### config.mk
export PLATFORM = asap7
export DESIGN_NAME = pipe_hazard_ctrl
export DESIGN_NICKNAME = d
export VERILOG_FILES = /design/src/rtl/pipe_ctrl_pkg.sv /design/src/rtl/sat_counter.sv /design/src/rtl/pipe_hazard_ctrl.sv
export SDC_FILE = /design/constraint.sdc
export NUM_CORES = 1
export LEC_CHECK = 0
export BUFFER_PORTS_ARGS = -buffer_cell BUFx3_ASAP7_75t_R
export CORE_MARGIN = 0.5
export CORE_UTILIZATION = 37
export CORNER = BC
export DETAILED_ROUTE_END_ITERATION = 10
export PLACE_DENSITY = 0.71
export SYNTH_ARGS = -nofsm -noshare
export SYNTH_HDL_FRONTEND = slang
export SYNTH_SLANG_ARGS = --single-unit
### constraint.sdc
# times in ps, capacitances in fF
create_clock -name cpu_clk -period 252 [get_ports cpu_clk]
set_input_delay 12.6 -clock cpu_clk [delete_from_list [all_inputs] [get_ports cpu_clk]]
set_output_delay 12.6 -clock cpu_clk [all_outputs]
set_load 5 [all_outputs]
### src/rtl/pipe_ctrl_pkg.sv
// Shared definitions for the RV32 pipeline hazard controller.
package pipe_ctrl_pkg;

  // Memory-wait watchdog state encoding; also visible on the debug state port.
  typedef enum logic [1:0] {
    ST_RUN      = 2'd0,
    ST_MEM_WAIT = 2'd1,
    ST_ERR      = 2'd2
  } ctrl_state_e;

  // Architectural zero register; writes to it never create a dependency.
  localparam logic [4:0] REG_ZERO = 5'd0;

endpackage

### src/rtl/sat_counter.sv
// Saturating up-counter: sticks at all-ones instead of wrapping.
module sat_counter #(
  parameter int unsigned W = 32
) (
  input  logic         clk,
  input  logic         rst,
  input  logic         inc,
  output logic [W-1:0] q
);

  // Synchronous clear, then increment until all-ones.
  always_ff @(posedge clk) begin
    if (rst) begin
      q <= '0;
    end else if (inc && (q != '1)) begin
      q <= q + W'(1);
    end
  end

endmodule

### src/rtl/pipe_hazard_ctrl.sv
// Central hazard controller for the 5-stage RV32 pipeline: load-use bubbles,
// EX redirects, data-RAM wait freezes, memory-wait watchdog and perf counters.
module pipe_hazard_ctrl
  import pipe_ctrl_pkg::*;
#(
  parameter int unsigned MEM_TIMEOUT = 16,
  parameter int unsigned CNT_W       = 32
) (
  input  logic             cpu_clk,
  input  logic             cpu_rst,
  input  logic             id_valid,
  input  logic [4:0]       id_rs1,
  input  logic [4:0]       id_rs2,
  input  logic             id_rs1_used,
  input  logic             id_rs2_used,
  input  logic             ex_valid,
  input  logic [4:0]       ex_rd,
  input  logic             ex_rf_we,
  input  logic             ex_is_load,
  input  logic             ex_redirect,
  input  logic             mem_req,
  input  logic             mem_ack,
  output logic             pc_hold,
  output logic             ifid_suspend,
  output logic             ifid_flush,
  output logic             idex_suspend,
  output logic             idex_flush,
  output logic             idex_load_use,
  output logic             exmem_suspend,
  output logic             memwb_flush,
  output logic             mem_timeout,
  output logic [1:0]       state,
  output logic [CNT_W-1:0] stall_cycles,
  output logic [CNT_W-1:0] flush_events
);

  // Wait counter only needs to reach MEM_TIMEOUT-1.
  localparam int unsigned WC_W = (MEM_TIMEOUT > 2) ? $clog2(MEM_TIMEOUT) : 1;
  localparam logic [WC_W-1:0] WAIT_LAST = WC_W'(MEM_TIMEOUT - 1);

  ctrl_state_e     state_q, state_d;
  logic [WC_W-1:0] wait_q, wait_d;
  logic            timeout_set;
  logic            mem_stall;
  logic            rs1_hit, rs2_hit;
  logic            lu_hit;

  assign mem_stall = mem_req & ~mem_ack;

  assign rs1_hit = id_rs1_used & (id_rs1 == ex_rd);
  assign rs2_hit = id_rs2_used & (id_rs2 == ex_rd);
  assign lu_hit  = ex_valid & ex_is_load & ex_rf_we & (ex_rd != REG_ZERO) &
                   id_valid & (rs1_hit | rs2_hit);

  assign state = state_q;

  // State, wait counter and sticky timeout flag.
  always_ff @(posedge cpu_clk) begin
    if (cpu_rst) begin
      state_q     <= ST_RUN;
      wait_q      <= '0;
      mem_timeout <= 1'b0;
    end else begin
      state_q     <= state_d;
      wait_q      <= wait_d;
      mem_timeout <= mem_timeout | timeout_set;
    end
  end

  // Watchdog next state: count consecutive stalled cycles, trap at the limit.
  always_comb begin
    state_d     = state_q;
    wait_d      = wait_q;
    timeout_set = 1'b0;
    unique case (state_q)
      ST_RUN: begin
        if (mem_stall) begin
          state_d = ST_MEM_WAIT;
          wait_d  = WC_W'(1);
        end
      end
      ST_MEM_WAIT: begin
        if (!mem_stall) begin
          state_d = ST_RUN;
          wait_d  = '0;
        end else if (wait_q == WAIT_LAST) begin
          state_d     = ST_ERR;
          timeout_set = 1'b1;
        end else begin
          wait_d = wait_q + WC_W'(1);
        end
      end
      ST_ERR: begin
        state_d = ST_ERR;
      end
      default: begin
        state_d = ST_RUN;
        wait_d  = '0;
      end
    endcase
  end

  // Priority mux for pipeline controls: error > RAM wait > redirect > load-use.
  always_comb begin
    pc_hold       = 1'b0;
    ifid_suspend  = 1'b0;
    ifid_flush    = 1'b0;
    idex_suspend  = 1'b0;
    idex_flush    = 1'b0;
    idex_load_use = 1'b0;
    exmem_suspend = 1'b0;
    memwb_flush   = 1'b0;
    if (!cpu_rst) begin
      if ((state_q == ST_ERR) || mem_stall) begin
        // EX is frozen, so a pending redirect stays stable until the ack cycle.
        pc_hold       = 1'b1;
        ifid_suspend  = 1'b1;
        idex_suspend  = 1'b1;
        exmem_suspend = 1'b1;
        memwb_flush   = 1'b1;
      end else if (ex_redirect) begin
        // ID holds a wrong-path instruction, so any load-use hit is moot.
        ifid_flush = 1'b1;
        idex_flush = 1'b1;
      end else if (lu_hit) begin
        pc_hold       = 1'b1;
        ifid_suspend  = 1'b1;
        idex_load_use = 1'b1;
      end
    end
  end

  sat_counter #(.W(CNT_W)) u_stall_cnt (
    .clk (cpu_clk),
    .rst (cpu_rst),
    .inc (pc_hold),
    .q   (stall_cycles)
  );

  sat_counter #(.W(CNT_W)) u_flush_cnt (
    .clk (cpu_clk),
    .rst (cpu_rst),
    .inc (ifid_flush),
    .q   (flush_events)
  );

endmodule
==> impl_results.md, run 1 <==
* Simple-gate share of the synthesized area at 29.6%
* Netlist cell types at 32
* Post-route insts no fill at 682
* Worst-Margin Slew at 76.7 ps
* Fin Setup TNS at 0 ps
* Placed Instances at roughly 660
* Pre-CTS setup slack at 0.00838 ps
* Initial core utilization at between 30% and 40%
* Grt ovf at 0
* Hold Path Class: input pin to flip-flop
* Latest clock arrival within the worst-skew pair at between 40 and 50 ps
* Vias in the first global route at 4,375
* R2r startpoint: u_stall_cnt.q[15]
* Final Slew Violations at 0
* Sw power at 198 µW
* Drt pass-1 iters at 3
* Final WS setup at 6.64 ps
* Chip width at 13.4 µm
* RSZ-0062 raised after global routing: false
* Compound-cell area share of the yosys netlist at 19.2%
* Critical Path, Cell by Cell: OR5x1 > OR4x1 > OR4x1 > AND3x1 > BUFx3 > AO21x1 > OA211x2
* Flop-to-flop setup slack at 7 ps
* Vias per cell at ~6.7
* Internal power at between 600 and 700 µW
* Status: complete, no violations
* Iter 0 DRT Violations at 140
* Syn nets at 491
* Post-synth top area cell: DFFHQNx1
* Sw frac at 24.1%
* Post-synthesis sequential element count at 71
* Clock sinks at 71
* Clock share of power at ~40%
* Seq/Total Area, Yosys at 36.2%
* Maxcap violations at 0
* Row cnt at 45
* Final setup violation count at 0
* Post-synthesis cell area at 57.1 µm²
* Final critical-path share of the clock period at 97.4%
* Crit path largest cell delay at 42 ps
* Reg2reg end: u_stall_cnt.q[23]
* Main combinational cell family by area after synthesis: simple AND/OR/NAND/NOR gates
* Area Growth Syn to Fin at 24.8%
* # diodes at 0
* Critical Path AT at slightly below 300 ps
* DR WL/cell at 1.78 µm
* P_leak at between 0.04 and 0.05 µW
* Max Clk Rate at 4080 MHz
* Comb pwr share at 8.2%
* Overall power at 822 µW
* CTS buffer count at 9
* Commonest cells post-synth: 82 x INVx1, 71 x DFFHQNx1, 29 x OR3x1
* Final Hold Viols at 0
* VDD IR max at 2.79 mV
* WHS Path Cells at 5
* CTS tree: done
* Flop pwr share at 51.9%
* Post-synth ARST share at 0%
* Die H at around 13 µm
* Gpl congestion at about 0.56
* Tmin final at 245 ps
* Avg Cell Area, Syn at around 0.12 µm²
* Crit end category: flip-flop
* Pwr Density at 11,500 nW/µm²
* IO Port Bufs at 100
* Layout Nets at 613
* Final Util at approximately 47%
* Cell with the most instances after synthesis: INVx1
* Clock transition at the registers of the reported paths at 18 ps
* Crit Path Class: flip-flop to flip-flop
* Worst Hold Endpoint: state[0]
* Yosys Warn Count at 1
* Core Footprint at 150 µm²
* Slew Limit Headroom at between 70% and 80%
* Largest net degree at the start of global routing at 29
* Synth top area share at a little over a third
* Routed wire length at 1210 µm
* Detail Placement HPWL at 927 µm
* Synth Instances at 465
* Residual DRC at 0
* Routed Antenna Nets at 0
* Max Root-Sink Buffers at 2
* Area contributors post-synth: DFFHQNx1 36%, INVx1 6.3%, XNOR2x2 5.3%
* Worst-path fanout max at 14
* Clock Tree Root: BUFx4
* Most used cell, CP: OR4x1
* Vias at about 4,600
* Predominant post-synthesis flop cell: DFFHQNx1
* Slowest cell on crit path: OR5x1
* Hold path start: mem_ack
* Clk_skew at 2.95 ps
* Die area at 180 µm²
* Global-route wire length before repair at 1980 µm
* Adder-cell share of the synthesized area at 0%
* Fraction of synthesized cell area in xor and xnor cells at 5.33%
* Tot GR Track Use at 8.42%
* Register-to-Register Path Depth at 7
* Startpoint types: flip-flop
* WP data required at between 200 and 300 ps
* H-tree depth at 3
* Share of cells above drive strength 1 at 38.7%
* Ports at 101
-- worst max-delay path by stage --
stage | startpoint | end | cells past startpoint
CTS | u_stall_cnt.q[16] | u_stall_cnt.q[18] | 7
global placement | u_stall_cnt.q[16] | u_stall_cnt.q[17] | 7
finish | u_stall_cnt.q[15] | u_stall_cnt.q[23] | 7
global route | u_stall_cnt.q[3] | u_stall_cnt.q[18] | 7
floorplan | u_stall_cnt.q[13] | u_stall_cnt.q[15] | 8
detailed placement | u_stall_cnt.q[16] | u_stall_cnt.q[15] | 7
-- layout make-up --
cell class / instances / area, µm²
multi-input combinational: 291 / 31.0
clock buffer: 13 / 1.62
fill: 758 / 78.9
timing repair buffer: 132 / 11.5
tap: 90 / 2.62
sequential: 71 / 20.7
inverter: 82 / 3.59
clock inverter: 3 / 0.262
-- power groups by stage --
stage                     clock network (µW)  logic (µW)  registers (µW)
after detailed placement                   0        66.3             443
after global placement                     0        65.5             443
after floorplan                            0        46.0             443
after CTS                                332        68.0             427
after global routing                     346        70.6             426
final                                    328        67.5             427
-- kinds of logic after synthesis --
family	count (synthesis)
and+or+nand+nor	179
buffers and inverters	103
AOI/OAI and AO/OA	93
xor gates and xnor gates	19
DFF	71
-- placed cells by master (no fill, tap or decap), types with 10 or more instances in the layout --
cell	count
AND2x2	18
AND3x1	27
AND4x1	10
AO21x1	28
AOI21x1	13
BUFx3	125
DFFHQNx1	71
INVx1	82
NAND2x1	15
NOR2x1	20
OA211x2	15
OAI21x1	14
OR2x2	16
OR3x1	29
OR4x1	24
OR5x1	11
XNOR2x2	19
-- per-layer routing --
metal | GRT usage (%) | wire, µm
M4 | 2.98 | 104
M3 | 15.7 | 557
M5 | 3.01 | 47
M7 | 0 | 0
M6 | 0 | 0
M2 | 19.5 | 502
-- stage by stage --
| step | hold slack [ps] | cell area [µm²] |
|---|---|---|
| 2_1_floorplan | 17.4 | 57.1 |
| 3_3_place_gp | 32.1 | 68.8 |
| 3_5_place_dp | 32.3 | 68.8 |
| 4_1_cts | 7.54 | 71.2 |
| 5_1_grt | 7.46 | 71.3 |
| 6_report | 10.1 | 71.3 |
-- worst max-delay path: cells and delay by family (launching register included) --
kind | cells | cell delay [ps]
buf+inv | 1 | 24
simple gates | 4 | 127
flops | 1 | 41
compound gates | 2 | 46
-- registers in the layout, summed over array words and instances (netlist names) --
| name | count |
|---|---|
| u_flush_cnt.q | 32 |
| u_stall_cnt.q | 32 |
| wait_q | 4 |
| mem_timeout | 1 |
| state | 2 |
-- repair_timing --
action	4_1_cts	5_1_grt
hold buffers	6	0
hold endpoints to repair	5	0
gates resized for setup	0	1
setup buffers	0	1
endpoints found under the setup margin	0	5
Note: power is estimated with default switching activity, not from simulation.
==> run 2, diff against run 1 <==
CORE_MARGIN = 1   (was 0.5)
PLACE_DENSITY = 0.69   (was 0.71)
clock period = 290 ps   (was 252 ps; I/O delays follow)
==> impl_results.md, run 2 (synthesized netlist as in run 1, its figures left out) <==
* Placed Instances at ~640
* Final Hold Viols at 0
* Crit path largest cell delay at 48 ps
* Maxcap violations at 0
* Chip width at 14.4 µm
* Cell Area, Placed at approximately 67 µm²
* IO Port Bufs at 100
* Die area at 208 µm²
* Post-route insts no fill at between 600 and 700
* Tmin final at about 260 ps
* Worst-path fanout max at 22
* Most used cell, CP: OR4x1
* Post-CTS sizing at 0
* Final critical-path share of the clock period at 90.9%
* Ports at between 100 and 150
* Clock sinks at 71
* Die H at 14.4 µm
* Startpoint types: flip-flop
* Routed Antenna Nets at 0
* RSZ-0062 raised after global routing: false
* Share of cells above drive strength 1 at 36.3%
* CTS buffer count at 9
* Clock transition at the registers of the reported paths at 17 ps
* Hold buffers post-CTS at 4
* Crit Path Class: flip-flop to flip-flop
* Vias per cell at 6.80
* Residual DRC at 0
* Critical Path, Cell by Cell: OR5x1 > OR4x1 > OR4x1 > AND3x1 > BUFx3 > NAND2x1 > OA211x2
* Clk_skew at ~3.1 ps
* Area Growth Syn to Fin at 21.3%
* # diodes at 0
* Max Clk Rate at approximately 3800 MHz
* Vias in the first global route at between 4,000 and 5,000
* Flop-to-flop setup slack at ~27 ps
* Layout Nets at ~600
* P_leak at between 0.04 and 0.05 µW
* Non-Filler Cell Area, Final at just under 70 µm²
* Crit path max-delay family: simple AND/OR/NAND/NOR gates
* Initial core utilization at 38.0%
* Global-route wire length before repair at 1970 µm
* Max Root-Sink Buffers at 2
* Largest net degree at the start of global routing at 57
* Slew Limit Headroom at between 70% and 80%
* DR WL/cell at about 1.8 µm
* Row cnt at 45
* Gpl congestion at 0.551
* Final setup violation count at 0
* Worst-Margin Slew at roughly 85 ps
* Hold Path Class: input pin to flip-flop
* Pwr Density at 9910 nW/µm²
* Slowest cell on crit path: DFFHQNx1
* Most common cell after layout, fill and taps aside: BUFx3
* Final Slew Violations at 0
* Tot GR Track Use at 7.24%
* Clock Tree Root: BUFx4
* Crit end category: flip-flop
* WP buf/inv at 1
* WP data required at roughly 330 ps
* Iter 0 DRT Violations at approximately 130
* CTS tree: done
* Detail Placement HPWL at 921 µm
* Core Footprint at 150 µm²
* Drt pass-1 iters at 4
* Status: complete, no violations
* VDD IR max at 2.27 mV
* Regs by FF count: u_flush_cnt.q: 32 flops, u_stall_cnt.q: 32 flops, wait_q: 4 flops
* Latest clock arrival within the worst-skew pair at 47 ps
* H-tree depth at 3
* Routed wire length at 1210 µm
* Critical Path AT at 305 ps
* Vias at between 4,000 and 5,000
* Most frequent cells in the layout: 106 x BUFx3, 82 x INVx1, 71 x DFFHQNx1
* Hold_ws at 11.9 ps
* Fin Setup TNS at 0 ps
* Grt ovf at 0
* Post-CTS setup buffer count at 0
## run 2: changes by cell type in the layout (fill, tap and decap cells not counted)
cell,change
INVx6,-1
BUFx3,-19
NAND2x1,+1
BUFx4f,+1
BUFx12,-1
NAND2x2,-1
BUFx2,-1
## run 2: area by class of cell
type                    count  area (µm²)
clock buffers              13        1.50
inverters                  82        3.59
flip-flops and latches     71        20.7
multi-input cells         291        30.9
fillers                   772        81.0
clock inverters             2       0.146
repair buffers            112        9.78
well taps                  90        2.62
## run 2: layer usage
metal | routed length (µm) | share of wire [%] | global-route usage [%]
M2 | 483 | 40 | 16.3
M3 | 550 | 46 | 13.3
M4 | 126 | 10 | 3.19
M5 | 47 | 3.9 | 2.81
M6 | 0 | 0 | 0
M7 | 0 | 0 | 0
## run 2: path summary, 6_finish.rpt
kind                      from                end  cells after the start
min reg2reg        mem_timeout        mem_timeout                      1
min                    cpu_rst        mem_timeout                      4
max          u_stall_cnt.q[14]  u_stall_cnt.q[15]                      7
max reg2reg  u_stall_cnt.q[14]  u_stall_cnt.q[15]                      7
## run 2: through the flow
step                total power, µW  setup slack [ps]  utilization, %
global placement                441              26.9            44.8
detailed placement              441              23.4            44.8
global route                    705              19.4            46.1
floorplan                       425              40.7               -
CTS                             691              28.4            46.1
finish                          687              26.5            46.1
## run 2: worst min-delay path: cells and delay by family
family                 cells  cell delay, ps
buffers and inverters      3              46
AOI/OAI and AO/OA          1              10
## run 2: power by group
part           total [µW]  switching [µW]  internal (µW)  leakage [µW]
Clock                 258             133            125       0.00127
Sequential            371            1.95            369        0.0117
Combinational        57.7            28.8           28.9        0.0324
Total                 687             163            523        0.0454
